`config.mk`:
```
export PLATFORM = ihp-sg13g2
export DESIGN_NAME = gestor_conmutacion_baterias_flat
export DESIGN_NICKNAME = d
export VERILOG_FILES = /design/src/rtl/gestor_conmutacion_baterias_if.sv /design/src/rtl/gestor_conmutacion_baterias.sv /design/src/flat_wrapper.sv
export SDC_FILE = /design/constraint.sdc
export NUM_CORES = 1
export LEC_CHECK = 0
export BUFFER_PORTS_ARGS = -buffer_cell sg13g2_buf_1
export CAP_MARGIN = 40
export CORE_AREA = 18 18 81 84
export CTS_CLUSTER_SIZE = 4
export DETAILED_ROUTE_END_ITERATION = 8
export DIE_AREA = 0 0 99 102
export PLACE_DENSITY = 0.54
export SKIP_LAST_GASP = 1
export SLEW_MARGIN = 25
export SYNTH_ARGS = -nofsm -noshare
export SYNTH_HDL_FRONTEND = slang
export SYNTH_SLANG_ARGS = --single-unit
```
`constraint.sdc`:
```
create_clock -name clk -period 2.3 [get_ports clk]
set_clock_uncertainty 0.05 [all_clocks]
set_input_delay 0.69 -clock clk [delete_from_list [all_inputs] [get_ports clk]]
set_output_delay 0.69 -clock clk [all_outputs]
set_load 0.05 [all_outputs]
```
`src/rtl/gestor_conmutacion_baterias_if.sv`:
```
// Bundle of signals between the discharge detector, the battery switch
// manager and the power-path switch / front-panel LED.
// The master side drives the raw discharged flags and watches the results.
// The slave side is the manager itself.
interface gestor_conmutacion_baterias_if;
    logic advertencia_bateria_1;
    logic advertencia_bateria_2;
    logic seleccion_bateria;
    logic carga_habilitada;
    logic cambio_pulso;
    logic alarma_led;
    logic ambas_descargadas;

    modport master (
        output advertencia_bateria_1,
        output advertencia_bateria_2,
        input  seleccion_bateria,
        input  carga_habilitada,
        input  cambio_pulso,
        input  alarma_led,
        input  ambas_descargadas
    );

    modport slave (
        input  advertencia_bateria_1,
        input  advertencia_bateria_2,
        output seleccion_bateria,
        output carga_habilitada,
        output cambio_pulso,
        output alarma_led,
        output ambas_descargadas
    );
endinterface

```
`src/rtl/gestor_conmutacion_baterias.sv`:
```
// Battery switch manager.
// Each raw discharged flag is debounced by a symmetric sample-count filter.
// A three-state selector then decides which battery feeds the load.
// The outputs are registered from the next state, so they move on the same
// edge as the state. While both batteries are empty the LED blinks with a
// half-period of PERIODO_PARPADEO cycles.
module gestor_conmutacion_baterias #(
    parameter int FILTRO_CICLOS    = 4,
    parameter int PERIODO_PARPADEO = 8
) (
    input  logic                          clk,
    input  logic                          rst,
    gestor_conmutacion_baterias_if.slave  bus
);

    localparam int CW = $clog2(FILTRO_CICLOS + 1);
    localparam int BW = $clog2(PERIODO_PARPADEO + 1);
    localparam logic [CW-1:0] CNT_ULT = CW'(FILTRO_CICLOS - 1);
    localparam logic [BW-1:0] BLK_ULT = BW'(PERIODO_PARPADEO - 1);

    typedef enum logic [1:0] {
        USA_B1      = 2'd0,
        USA_B2      = 2'd1,
        SIN_ENERGIA = 2'd2
    } estado_t;

    // Raw flags packed as {battery 2, battery 1}
    logic [1:0]    raw;
    logic [1:0]    f_q, f_d;
    logic [CW-1:0] cnt_q [2];
    logic [CW-1:0] cnt_d [2];

    estado_t       estado_q, estado_d;
    logic [BW-1:0] blk_q, blk_d;
    logic          sel_q, sel_d;
    logic          carga_q, carga_d;
    logic          pulso_q, pulso_d;
    logic          led_q, led_d;
    logic          ambas_q, ambas_d;

    assign raw = {bus.advertencia_bateria_2, bus.advertencia_bateria_1};

    // Debounce: a flag flips only after FILTRO_CICLOS consecutive disagreeing samples
    always_comb begin
        f_d = f_q;
        for (int i = 0; i < 2; i++) begin
            cnt_d[i] = '0;
            if (raw[i] != f_q[i]) begin
                if (cnt_q[i] == CNT_ULT) begin
                    f_d[i] = ~f_q[i];
                end else begin
                    cnt_d[i] = cnt_q[i] + CW'(1);
                end
            end
        end
    end

    // Filter state registers
    always_ff @(posedge clk or posedge rst) begin
        if (rst) begin
            f_q      <= '0;
            cnt_q[0] <= '0;
            cnt_q[1] <= '0;
        end else begin
            f_q      <= f_d;
            cnt_q[0] <= cnt_d[0];
            cnt_q[1] <= cnt_d[1];
        end
    end

    // Selector next state plus output decode.
    // Outputs are decoded from the next state so they register together with it.
    always_comb begin
        estado_d = estado_q;
        blk_d    = '0;
        led_d    = 1'b0;
        pulso_d  = 1'b0;

        case (estado_q)
            USA_B1: begin
                if (f_q[0] && f_q[1]) begin
                    estado_d = SIN_ENERGIA;
                end else if (f_q[0]) begin
                    estado_d = USA_B2;
                end
            end
            USA_B2: begin
                if (f_q[0] && f_q[1]) begin
                    estado_d = SIN_ENERGIA;
                end else if (f_q[1]) begin
                    estado_d = USA_B1;
                end
            end
            SIN_ENERGIA: begin
                // Battery 1 wins when both recover on the same edge
                if (!f_q[0]) begin
                    estado_d = USA_B1;
                end else if (!f_q[1]) begin
                    estado_d = USA_B2;
                end
            end
            default: estado_d = USA_B1;
        endcase

        sel_d   = (estado_d == USA_B2);
        carga_d = (estado_d != SIN_ENERGIA);
        ambas_d = (estado_d == SIN_ENERGIA);

        // Pulse only on a direct battery swap.
        // The pulse is suppressed right after a previous one, so it never lasts two cycles.
        if (((estado_q == USA_B1) && (estado_d == USA_B2)) ||
            ((estado_q == USA_B2) && (estado_d == USA_B1))) begin
            pulso_d = !pulso_q;
        end

        if (estado_d == SIN_ENERGIA) begin
            if (estado_q != SIN_ENERGIA) begin
                // Entry: start with the LED lit and a fresh half-period
                led_d = 1'b1;
                blk_d = '0;
            end else if (blk_q == BLK_ULT) begin
                led_d = ~led_q;
                blk_d = '0;
            end else begin
                led_d = led_q;
                blk_d = blk_q + BW'(1);
            end
        end else begin
            // Steady on when one battery is flagged, off when none is
            led_d = f_q[0] | f_q[1];
        end
    end

    // Selector state, blink counter and registered outputs
    always_ff @(posedge clk or posedge rst) begin
        if (rst) begin
            estado_q <= USA_B1;
            blk_q    <= '0;
            sel_q    <= 1'b0;
            carga_q  <= 1'b1;
            pulso_q  <= 1'b0;
            led_q    <= 1'b0;
            ambas_q  <= 1'b0;
        end else begin
            estado_q <= estado_d;
            blk_q    <= blk_d;
            sel_q    <= sel_d;
            carga_q  <= carga_d;
            pulso_q  <= pulso_d;
            led_q    <= led_d;
            ambas_q  <= ambas_d;
        end
    end

    assign bus.seleccion_bateria = sel_q;
    assign bus.carga_habilitada  = carga_q;
    assign bus.cambio_pulso      = pulso_q;
    assign bus.alarma_led        = led_q;
    assign bus.ambas_descargadas = ambas_q;

endmodule

```
`src/flat_wrapper.sv`:
```
// flat-port wrapper written by rule: the top's interface ports become plain ports
module gestor_conmutacion_baterias_flat 
#(
    parameter int FILTRO_CICLOS    = 4,
    parameter int PERIODO_PARPADEO = 8
)
  (clk, rst, bus_advertencia_bateria_1, bus_advertencia_bateria_2, bus_seleccion_bateria, bus_carga_habilitada, bus_cambio_pulso, bus_alarma_led, bus_ambas_descargadas);
  gestor_conmutacion_baterias_if bus_i ();
  input  logic clk;
  input  logic rst;
  input wire logic [$bits(bus_i.advertencia_bateria_1)-1:0] bus_advertencia_bateria_1;
  input wire logic [$bits(bus_i.advertencia_bateria_2)-1:0] bus_advertencia_bateria_2;
  output wire logic [$bits(bus_i.seleccion_bateria)-1:0] bus_seleccion_bateria;
  output wire logic [$bits(bus_i.carga_habilitada)-1:0] bus_carga_habilitada;
  output wire logic [$bits(bus_i.cambio_pulso)-1:0] bus_cambio_pulso;
  output wire logic [$bits(bus_i.alarma_led)-1:0] bus_alarma_led;
  output wire logic [$bits(bus_i.ambas_descargadas)-1:0] bus_ambas_descargadas;
  assign bus_i.advertencia_bateria_1 = bus_advertencia_bateria_1;
  assign bus_i.advertencia_bateria_2 = bus_advertencia_bateria_2;
  assign bus_seleccion_bateria = bus_i.seleccion_bateria;
  assign bus_carga_habilitada = bus_i.carga_habilitada;
  assign bus_cambio_pulso = bus_i.cambio_pulso;
  assign bus_alarma_led = bus_i.alarma_led;
  assign bus_ambas_descargadas = bus_i.ambas_descargadas;
  gestor_conmutacion_baterias #(.FILTRO_CICLOS(FILTRO_CICLOS), .PERIODO_PARPADEO(PERIODO_PARPADEO)) u_core (.clk(clk), .rst(rst), .bus(bus_i));
endmodule
```
==> results of run 1 <==
==> how the worst max path moves through the flow <==
stage / endpoint / slack [ps]
floorplan: u_core.blk_q[0] / 1090
global placement: u_core.bus.carga_habilitada / 1060
detailed placement: u_core.bus.cambio_pulso / 1050
CTS: bus_seleccion_bateria / 880
global route: bus_seleccion_bateria / 840
finish: bus_seleccion_bateria / 900
==> cells by family (layout without fill, tap and decap cells) <==
logic type             count (synthesis)  in the layout  share of synthesized area, %
AND/OR/NAND/NOR                       31             31                          19.6
flip-flops                            17             17                          66.1
XOR/XNOR                               6              6                          6.92
buffers and inverters                  4             22                          2.16
AO/OA/AOI/OAI                          3              3                          2.30
multiplexers                           2              2                          2.88
==> cell usage in the layout (no fill, tap or decap) <==
cell	instances
sg13g2_buf_2	5
sg13g2_xnor2_1	5
sg13g2_nand2b_1	1
sg13g2_buf_1	10
sg13g2_and3_1	1
sg13g2_a22oi_1	1
sg13g2_nor3_1	3
sg13g2_nand2_1	7
sg13g2_inv_4	1
sg13g2_nor2_1	15
sg13g2_or2_1	1
sg13g2_nand3_1	1
sg13g2_nand4_1	1
sg13g2_dfrbpq_1	17
sg13g2_mux2_1	2
sg13g2_o21ai_1	2
sg13g2_nor2b_1	1
sg13g2_inv_1	6
sg13g2_xor2_1	1
==> per-stage QoR <==
step | instance area, sq um | utilization [%] | power, mW | std cells
2_1_floorplan | 1260 | - | 0.716 | 63
6_report | 1390 | 34.8 | 0.866 | 81
3_3_place_gp | 1330 | 33.2 | 0.761 | 73
4_1_cts | 1390 | 34.8 | 0.875 | 81
3_5_place_dp | 1330 | 33.2 | 0.766 | 73
5_1_grt | 1390 | 34.8 | 0.910 | 81
==> registers in the layout, summed over array words and instances (netlist names) <==
register / flops
u_core.cnt_q: 6
u_core.bus.alarma_led: 1
u_core.bus.ambas_descargadas: 1
u_core.bus.carga_habilitada: 1
u_core.estado_q: 1
u_core.bus.cambio_pulso: 1
u_core.f_q: 2
u_core.blk_q: 4
==> routing by layer <==
layer   global-route usage (%)  up-vias  wire length, um
Metal3                    4.16        2              693
Metal4                       0        0               15
Metal1                       -      250                -
Metal5                       0        -                0
Metal2                    7.38      191              947
==> final cells by class <==
cell class | instances | share of cell area (%)
clock buffer | 5 | 3.26
clock inverter | 3 | 1.17
inverter | 4 | 1.95
multi-input combinational | 42 | 28.6
sequential | 17 | 59.8
timing repair buffer | 10 | 5.21
==> worst reg2reg max path, stage by stage (launching register included) <==
cell and delay (ps):
sg13g2_dfrbpq_1 270, sg13g2_nand4_1 320, sg13g2_nor3_1 150, sg13g2_nand2b_1 100
==> synthesized netlist by cell type, types with 2 or more instances <==
cell / instances
sg13g2_nor3_1: 3
sg13g2_xnor2_1: 5
sg13g2_nor2_1: 15
sg13g2_inv_1: 3
sg13g2_dfrbpq_1: 17
sg13g2_o21ai_1: 2
sg13g2_mux2_1: 2
sg13g2_nand2_1: 7
==> power breakdown <==
group	internal (mW)	switching [mW]
clock network	0.0469	0.0625
registers	0.517	0.0535
logic	0.0690	0.116
total	0.633	0.232
==> summary by stage, run 1 <==
GRT
The initial antenna violation count came to 0. The sum of overflow across all layers after global routing is 0. The first global-routing pass estimated 2760 um of wire.

The via count of the first global-routing pass is about 450. The total routing resource utilization after global routing is 2.81%. Entering global routing, the biggest net connects 9 pins.

Route
The first TritonRoute pass finished after 2 iterations. The first routing iteration left 33 violations. The number of antenna-violating nets in the routed design is 0. Wires add up to ~1700 um. The post-detailed-route via-to-cell ratio is 5.47. The total number of vias is roughly 440. The detailed-route wire length per cell is between 20 and 25 um.

The residual DRC count is 0.

Die
The design received a total of 0 well taps at floorplan. The die extent in x is approximately 99 um. The initial standard-cell utilization of the core is 31.4%. The vertical extent of the die is slightly above 100 um. Row generation in the floorplan step produced 17 rows. In this run the count of I/O pins placed on the die edge is 9. The total area inside the core boundary comes to about 4000 sq um. The die covers ~10000 sq um.

Clocking
The count of cells resized by post-cts repair is 0. For this design, the sink count on the clock tree is 17. The deepest level of the CTS H-tree is 2. The number of setup buffers added after CTS is 0. The clock transition at the registers of the reported paths is approximately 50 ps. The clock insertion delay at the later pin of the skew report is 180 ps. The root buffer cell is sg13g2_buf_2. Counting along the longest clock path gives a buffer depth of 2. In this run, CTS created clock tree buffers numbering 5.

The CTS tree is done. The hold buffer count at cts is 0.

Timing
The time the worst path needs with I/O delays and setup is around 1400 ps. Derived from the worst setup path, the maximum achievable clock frequency is 0.715 GHz. The final setup violation count is 0. At the pin with the least slew margin, the transition time is roughly 310 ps. The number of max-slew violations in the final report is 0. Setup repair after global routing left no endpoint under its margin. Across all setup checks in the final design, the least slack found is roughly 900 ps. The share of the clock period used by the worst path is between 60% and 70%. The number of endpoints with negative hold slack in the final report is 0. The worst-case hold slack is 215 ps.

The max-fanout violation count was 0. The max-slew headroom at the worst pin is between 80 and 90%. The total negative slack for setup checks is 0 ps.

Layout
The area growth from synthesis to final layout is 10.7%. The post-route netlist has 7.41% of its cells at a drive strength greater than 1. The area taken by multi-input logic gates is 399 sq um. The number of filler instances in the final layout is 262. The repair_antennas step left the layout with diodes totalling 0. The count of nets after finishing is between 80 and 90. In the final layout, flip-flops and latches occupy approximately 830 sq um.

Placed design
The count of buffers added on input and output ports is 8. Prior to clock tree synthesis, the placed netlist has a worst setup slack of approximately 1000 ps. Summed over all nets, the half-perimeter wirelength after detailed placement is ~1300 um.

The routability congestion estimate is 0.455.

Critical path
STA puts the critical path data arrival time at ~660 ps. In this run the number of cells on the critical path is 1. The launching element of the worst setup path is u_core.estado_q[0]. Traced cell by cell, the critical path runs through buf_1. For flop-to-flop paths, the worst setup slack is 1300 ps. The critical path's largest stage delay is roughly 240 ps. On the critical path the largest part of the delay comes from flip-flops. Together, buffers and inverters on the worst path number 1. In this run the critical register-to-register path is captured at u_core.bus.alarma_led. The start of the worst register-to-register path is u_core.f_q[0]. The worst setup path is launched from a flop. The logic depth of the worst register-to-register path is 3. The kind of end point of the critical path is a primary output. The slowest stage of the critical path is the sg13g2_dfrbpq_1 cell.

Data on the critical path is required at its endpoint by approximately 1600 ps. The worst setup path is of the flop to primary output kind. The biggest fanout along the worst timing path is 4.

Min path
The path class of the tightest hold or removal check is flop to flop. The hold path startpoint is u_core.bus.cambio_pulso. Counting instances, the worst hold path has a depth of 1. The end point of the most critical hold path is u_core.bus.cambio_pulso.

Power and ir drop
The static power due to leakage is 167 nW. The worst IR drop on VDD is around 2.7 mV. In this run the power density over the cells is 621 nW/um^2.

Synth
For this run, the number of Yosys warnings is 1. Synthesis instantiated 17 different standard cells from the library. Synthesis produced a netlist with a net count of 67. Yosys attributes the largest share of cell area to sg13g2_dfrbpq_1 (66%), sg13g2_nor2_1 (8.6%), sg13g2_xnor2_1 (5.8%). The number of synthesized register bits is 17. The cell count after synthesis is between 60 and 70. The dominant synthesized flop cell is sg13g2_dfrbpq_1. The combined area of all synthesized cells is around 1300 sq um.

The sequential cell area fraction in the yosys report is 66.1%. The cell type with the largest total area after synthesis is sg13g2_dfrbpq_1. A synthesized cell averages around 20 sq um. The synthesized design devotes to its leading area cell type 66.1% of total area.

Status
The flow ran to the end, and the final reports show no timing, DRC or antenna violations.

Job
Across the run, the number of max-cap violations was 0.
Note: power is estimated with default switching activity, not from simulation.
==> run 2: changes to the inputs <==
ABC_AREA = 1   (was not set)
PLACE_DENSITY = 0.58   (was 0.54)
clock period = 1.25 ns   (was 2.3 ns; I/O delays follow)
==> run 2 against run 1 <==
Net effect: non-clock buffer count unchanged; core utilization increased by 1.6 points; sequential share of layout area decreased by 2.6 points; cell count increased by 17%; critical path type unchanged; clock-buffer cell count unchanged.
==> summary by stage, run 2 <==
Clocking
After clock tree synthesis, the clock-pin slew on the worst setup and hold paths is 50 ps. The CTS tree is done. Counting the buffers created by CTS gives 5.

Hold repair after CTS inserted 0 buffers. The clock reaches the later pin of the worst-skew pair after around 190 ps. The number of setup buffers added after CTS is 0. CTS placed an instance of sg13g2_buf_2 at the clock tree root. Counting every sink on the clock net gives 17. The deepest level of the CTS H-tree is 2. The number of gates resized after CTS was 0. The worst-case clock buffer depth is 2.

Layout
In the final layout, the registers with the most flip-flops are u_core.cnt_q (6), u_core.blk_q (4), u_core.f_q (2). The count of nets after finishing is slightly below 100. In the layout the commonest cells are sg13g2_inv_1 (18), sg13g2_dfrbpq_1 (17), sg13g2_nor2_1 (10), sg13g2_buf_1 (10), sg13g2_nand2_1 (8). More flip-flops sit in one register than any other, and that register is u_core.cnt_q. The final cell utilization of the core is between 30% and 40%. The number of antenna diodes in the final layout is 0. The area growth from synthesis to final layout is 10.2%. After filler insertion, the fill cell instance count of the layout stands at around 270. The number of flip-flops under the largest register name is 6. The most common cell after layout, fill and taps aside is sg13g2_inv_1.

The finished layout holds 95 standard cells, fillers aside. Cells with a size suffix above 1 make up a little over a tenth of the layout.

Die
The core region is roughly 4000 sq um. The vertical extent of the die is approximately 100 um. The die extent in x is ~99 um. The initial utilization of the core area, before any placement, comes to between 30% and 40%. 9 I/O pins were placed. The number of well taps is 0. The row count is 17. The die covers ~10000 sq um.

Timing
The number of max-slew violations in the final report came to 0. Setup repair after global routing left no endpoint under its margin. The slew at the pin closest to its max-slew limit is roughly 220 ps. The final setup violation count is 0. The number of endpoints with negative hold slack in the final report was 0. Across all hold checks on the routed design, the worst slack comes to 211 ps. The max-fanout violation count is 0. Subtracting the final worst setup slack from the clock period gives ~1100 ps. The share of the clock period used by the worst path is between 80% and 90%.

For this run, the top clock speed supported by timing is between 0.9 and 1 GHz. The max-slew headroom at the worst pin is approximately 91%. In the final timing run, aggregate negative setup slack is 0 ps.

Critical path
The gate family responsible for the most delay along the worst path is flip-flops. STA classifies the critical path startpoint as a flop. The arrival time of the worst setup path is ~700 ps. The biggest fanout along the worst timing path is 7. For this design, the slowest cell found on the critical path is sg13g2_dfrbpq_1. The launching element of the worst setup path is u_core.estado_q[0]. The signal on the critical path passes through buf_1.

The startpoint identified for the worst register-to-register timing path is u_core.f_q[0]. At the worst endpoint, the required time is 830 ps. The number of buffers and inverters on the critical path is 1.

The worst setup path is captured at a primary output. For this run, the slowest stage of the critical path takes 260 ps. The type of the worst setup path is flop to primary output.

Placed design
After detailed placement, the design holds a cell count of 87. Routability-driven placement finished with a final weighted congestion of around 0.47. Detailed placement finished with a half-perimeter wire length of 1250 um. The number of buffers added on ports is 8.

Synth
Synthesis inferred 17 register bits. In the synthesized netlist, the number of instances is 77. By area the synthesized netlist is led by sg13g2_dfrbpq_1 (63%), sg13g2_inv_1 (6.2%), sg13g2_nor2_1 (5.5%). Counting instances in the post-synthesis netlist gives the leading cell types as sg13g2_dfrbpq_1 (17), sg13g2_inv_1 (15), sg13g2_nor2_1 (10). Sequential cells were found to cover about 63% of the synthesized design area. For this run, the number of Yosys warnings is 1. The net count after synthesis is 81. A synthesized cell averages 17.2 sq um.

The synthesized netlist occupies a cell area of 1320 sq um. The synthesized design devotes to its leading area cell type between 60 and 70% of total area. Summed over all instances, the cell type with the most area after synthesis is sg13g2_dfrbpq_1. Among all cell types in the netlist, the one instantiated most often is sg13g2_dfrbpq_1. The synthesized netlist contains 17 unique library cells.

The dominant synthesized flop cell is sg13g2_dfrbpq_1.

Route
The detailed-route wire length per cell is 17.4 um. For this block, the routed nets add up to ~1700 um of wire. Before antenna repair, the detailed router went through 4 iterations. The count of nets left with antenna violations once routing finished came out at 0.

The total number of vias is around 490. In the routed layout, each cell is associated on average with a via count of a little over 5. After detailed routing, the number of remaining DRC violations is 0. The first routing iteration left 14 violations.

Min path
The tightest min-delay check is of the flop to flop type. The hold path startpoint is u_core.bus.cambio_pulso.

Power and ir drop
The worst-case IR drop observed on VDD is 8.99 mV. The static power due to leakage is between 150 and 200 nW. The total power per unit cell area is 1140 nW/um^2.

GRT
Global routing finished with a remaining overflow of 0. The initial antenna violation count is 0. The total routing resource utilization after global routing is roughly 2.7%. The via count of the first global-routing pass is ~500. The first global-routing pass estimated approximately 2900 um of wire. The maximum number of pins on one net before global-route repair is 9.

Job
Across the run, the number of max-cap violations was 0.

Status
The run finished with clean final reports.
==> run 2: cell types whose count changed after synthesis, sizes merged, moves of 2 or more <==
cell / previous run / this run
inv: 4 / 16
a21oi: 0 / 4
nor2: 15 / 11
nand2: 7 / 10
nor3: 3 / 6
xnor2: 5 / 2
mux2: 2 / 0
nand3: 1 / 3
==> run 2: path summary, 6_finish.rpt <==
kind	slack, ps	end	cells past startpoint
max	140	bus_seleccion_bateria	1
min	210	u_core.bus.cambio_pulso	1
max reg2reg	420	u_core.bus.alarma_led	6
min reg2reg	210	u_core.bus.cambio_pulso	1
max in group asynchronous	490	u_core.bus.cambio_pulso	3
min in group asynchronous	370	u_core.f_q[0]	2
==> run 2: routing by layer <==
layer / global-route usage, % / wire (um) / share of wire, % / vias to the layer above
Metal2: 6.58 / 874 / 53 / 200
Metal1: - / - / - / 286
Metal4: 0 / 15 / 0.91 / 0
Metal5: 0 / 0 / 0 / -
Metal3: 4.53 / 763 / 46 / 2
==> run 2: area by class of cell <==
class,count,area (sq um),area share (%)
clock inverter,3,16.3,1.12
sequential,17,833,57.2
inverter,16,88.9,6.10
timing repair buffer,10,72.6,4.98
clock buffer,5,45.4,3.11
multi-input combinational,44,401,27.5
==> run 2: logic make-up after synthesis <==
group / Yosys count / share of synthesized area, %
simple gates: 33 / 20.7
compound gates: 7 / 5.21
flops: 17 / 63.0
xor+xnor: 4 / 4.39
buf+inv: 16 / 6.72
==> run 2: metrics by stage <==
step           total power [mW]  worst slack [ps]  instance area [sq um]
6_report                   1.65               145                   1460
5_1_grt                    1.76              87.4                   1460
4_1_cts                    1.67               132                   1460
3_5_place_dp               1.47               279                   1400
3_3_place_gp               1.46               300                   1400
2_1_floorplan              1.37               350                   1320
==> run 2: power by group <==
| group | total, mW | switching (mW) | internal (mW) |
|---|---|---|---|
| clock network | 0.207 | 0.120 | 0.0865 |
| logic | 0.386 | 0.261 | 0.126 |
| registers | 1.06 | 0.0995 | 0.962 |
| total | 1.65 | 0.481 | 1.17 |
==> run 3: changes to the inputs <==
CORE_AREA = 25 25 88 91   (was 18 18 81 84)
DIE_AREA = 0 0 113 116   (was 0 0 99 102)
==> run 3 against run 2 <==
Net effect: total power barely moved; global-route usage fell by 0.59 points; clock power barely moved; register-to-register slack barely moved; cell count did not move; critical endpoint unchanged; hold slack improved by 7.8 ps; worst setup slack improved by 14 ps; flip-flop and latch count did not move; first-iteration DRC count rose to 2.7 times the previous value; critical path depth did not move; via count fell by 0.82%; cell area did not move.
==> summary by stage, run 3 (same netlist as run 2, synthesis figures left out) <==
Min path
The worst hold path begins at u_core.bus.cambio_pulso. Along the worst hold path, the cell count comes to 1. The end point of the most critical hold path is u_core.bus.cambio_pulso. The worst hold path belongs to the class flop to flop.

Route
Dividing the detail-routed via count by the number of cells gives a little over 5. The residual DRC count is 0. After detailed routing, the total wire length is 1750 um. The number of antenna-violating nets in the routed design is 0. For this run, the detailed router's first-pass iteration total came to 4.

The total number of vias is around 480. The detailed router put a total of approximately 930 um of wire on Metal2. After detailed routing, the average wire length per cell comes to roughly 18 um. The Metal3 layer wire length in the routed design is between 800 and 900 um. The first routing iteration left 38 violations.

The amount of wire on Metal4 after detailed routing is roughly 10 um.

Critical path
The reg-to-reg setup timing slack is 420 ps. At the worst endpoint, the arrival time is 670 ps. The data required time of the worst path is 830 ps.

The worst path buffer plus inverter count is 1. The kind of end point of the critical path is a primary output. The worst register-to-register path ends at u_core.bus.alarma_led. The start of the worst register-to-register path is u_core.f_q[0]. The logic depth of the worst register-to-register path is 6. In this run the worst path has a maximum fanout of 7.

STA classifies the critical path startpoint as a flop. The cell with the largest stage delay on the worst path is sg13g2_dfrbpq_1. The setup path with the least slack is of type flop to primary output.

The gate family responsible for the most delay along the worst path is flip-flops. Traced cell by cell, the critical path runs through buf_1. On the worst path, the slowest cell contributes a delay of ~250 ps.

Layout
The register bank with the most flops is u_core.cnt_q. Leaving out fill and tap cells, the most frequent cells in the layout are sg13g2_inv_1 (18), sg13g2_dfrbpq_1 (17), sg13g2_nor2_1 (10), sg13g2_buf_1 (10), sg13g2_nand2_1 (8). The repair_antennas step left the layout with diodes totalling 0. The number of flip-flops under the largest register name is 6. The library cell used most frequently in the layout, excluding fill and tap cells, is sg13g2_inv_1. The largest registers in the layout are u_core.cnt_q (6), u_core.blk_q (4), u_core.f_q (2).

For this run, the share of the core covered by cells in the final layout is 36.3%. For this run, the post-layout net count is just under 100. The area growth from synthesis to final layout is 10.2%. The post-route non-filler standard cell count is 95.

The proportion of layout cells with a drive suffix above 1 is 10.5%. The number of filler instances in the final layout is 276.

Clocking
Once the clock tree was built, the setup fixing pass inserted 0 buffers. The hold buffer count at cts is 0. The number of clock buffers added by TritonCTS is 5. The H-tree was split into 2 levels.

The CTS tree is done. After clock tree synthesis, the clock-pin slew on the worst setup and hold paths is 50 ps. The longest clock path from root to sink contains 2 buffers.

The count of cells resized by post-cts repair is 0. In this run the clock root is driven by a sg13g2_buf_2. For this design, the sink count on the clock tree is 17. The clock insertion delay at the later pin of the skew report is between 150 and 200 ps.

GRT
The first global-routing pass estimated 3000 um of wire. Global routing used around 2.1% of the available tracks. The via count of the first global-routing pass came to 520. The total overflow left after global routing is 0.

Entering global routing, the biggest net connects 9 pins. The initial antenna violation count was 0.

Die
The die is between 100 and 150 um tall. For this configuration, the core starts out at a cell density of between 30% and 40%. The die area is 13100 sq um. In this run the count of I/O pins placed on the die edge is 9. The total area inside the core boundary comes to approximately 4000 sq um. The floorplan has 17 rows.

The die extent in x is 113 um. Across the placement rows, the number of tap cells is 0.

Placed design
Once detailed placement completed, the half-perimeter wirelength came to 1320 um. In this run, placement finished with an instance count of slightly below 90. At the placement stage, the worst setup path has a slack of just over 300 ps. At the end of routability-driven placement, the weighted congestion stood at about 0.49. Buffers placed on the I/O ports in this run total 8.

Timing
The number of max-slew violations in the final report is 0. The max-slew headroom at the worst pin is between 90% and 100%. The time the worst path needs with I/O delays and setup is 1090 ps. The max-fanout violation count is 0. Setup repair after global routing left no endpoint under its margin.

In the post-route analysis, the smallest setup slack over all paths is between 150 and 200 ps. The slew at the pin closest to its max-slew limit is around 220 ps. In the final timing run, aggregate negative setup slack is 0 ps.

The achievable frequency is ~0.92 GHz. The worst path uses between 80 and 90% of the clock period. The final setup violation count is 0.

The number of endpoints with negative hold slack in the final report is 0.

Power and ir drop
In this run the power density over the cells is around 1100 nW/um^2. The static power due to leakage is ~160 nW. The worst-case IR drop observed on VDD is between 5 and 6 mV.

Status
The flow ran to the end, and the final reports show no timing, DRC or antenna violations.

Job
The max-cap violation count is 0.
==> run 3: cell counts in the layout (fill, tap and decap cells not counted) <==
Identical to the previous run, type by type.
==> run 3: worst max-delay path by stage <==
stage                                  start                    end  slack, ps  cells past startpoint
after floorplan                          rst        u_core.blk_q[0]        350                      1
after global placement                   rst        u_core.blk_q[0]        320                      3
after detailed placement                 rst        u_core.blk_q[2]        300                      3
after CTS                 u_core.estado_q[0]  bus_seleccion_bateria        140                      1
after global routing      u_core.estado_q[0]  bus_seleccion_bateria        100                      1
final                     u_core.estado_q[0]  bus_seleccion_bateria        160                      1
==> run 3: area by class of cell <==
cell class / instances / area (sq um) / area share [%]
inverters: 16 / 88.9 / 6.10
flip-flops and latches: 17 / 833 / 57.2
multi-input cells: 44 / 401 / 27.5
clock buffers: 5 / 45.4 / 3.11
repair buffers: 10 / 72.6 / 4.98
clock inverters: 3 / 16.3 / 1.12
==> run 3: layer usage <==
metal | global-route usage [%] | up-vias | part of all wire, %
Metal1 | - | 285 | -
Metal2 | 4.92 | 197 | 53
Metal3 | 3.75 | 2 | 46
Metal4 | 0 | 0 | 0.57
Metal5 | 0 | - | 0
==> run 3: metrics by stage <==
step	power (mW)	hold slack, ps	area (sq um)
floorplan	1.37	195	1320
global route	1.76	237	1460
CTS	1.68	222	1460
detailed placement	1.47	208	1400
finish	1.66	219	1460
global placement	1.46	203	1400
==> run 3: where the power goes <==
part / switching, mW / internal [mW]
combinational: 0.264 / 0.126
clock: 0.120 / 0.0865
sequential: 0.0979 / 0.962
total: 0.481 / 1.17
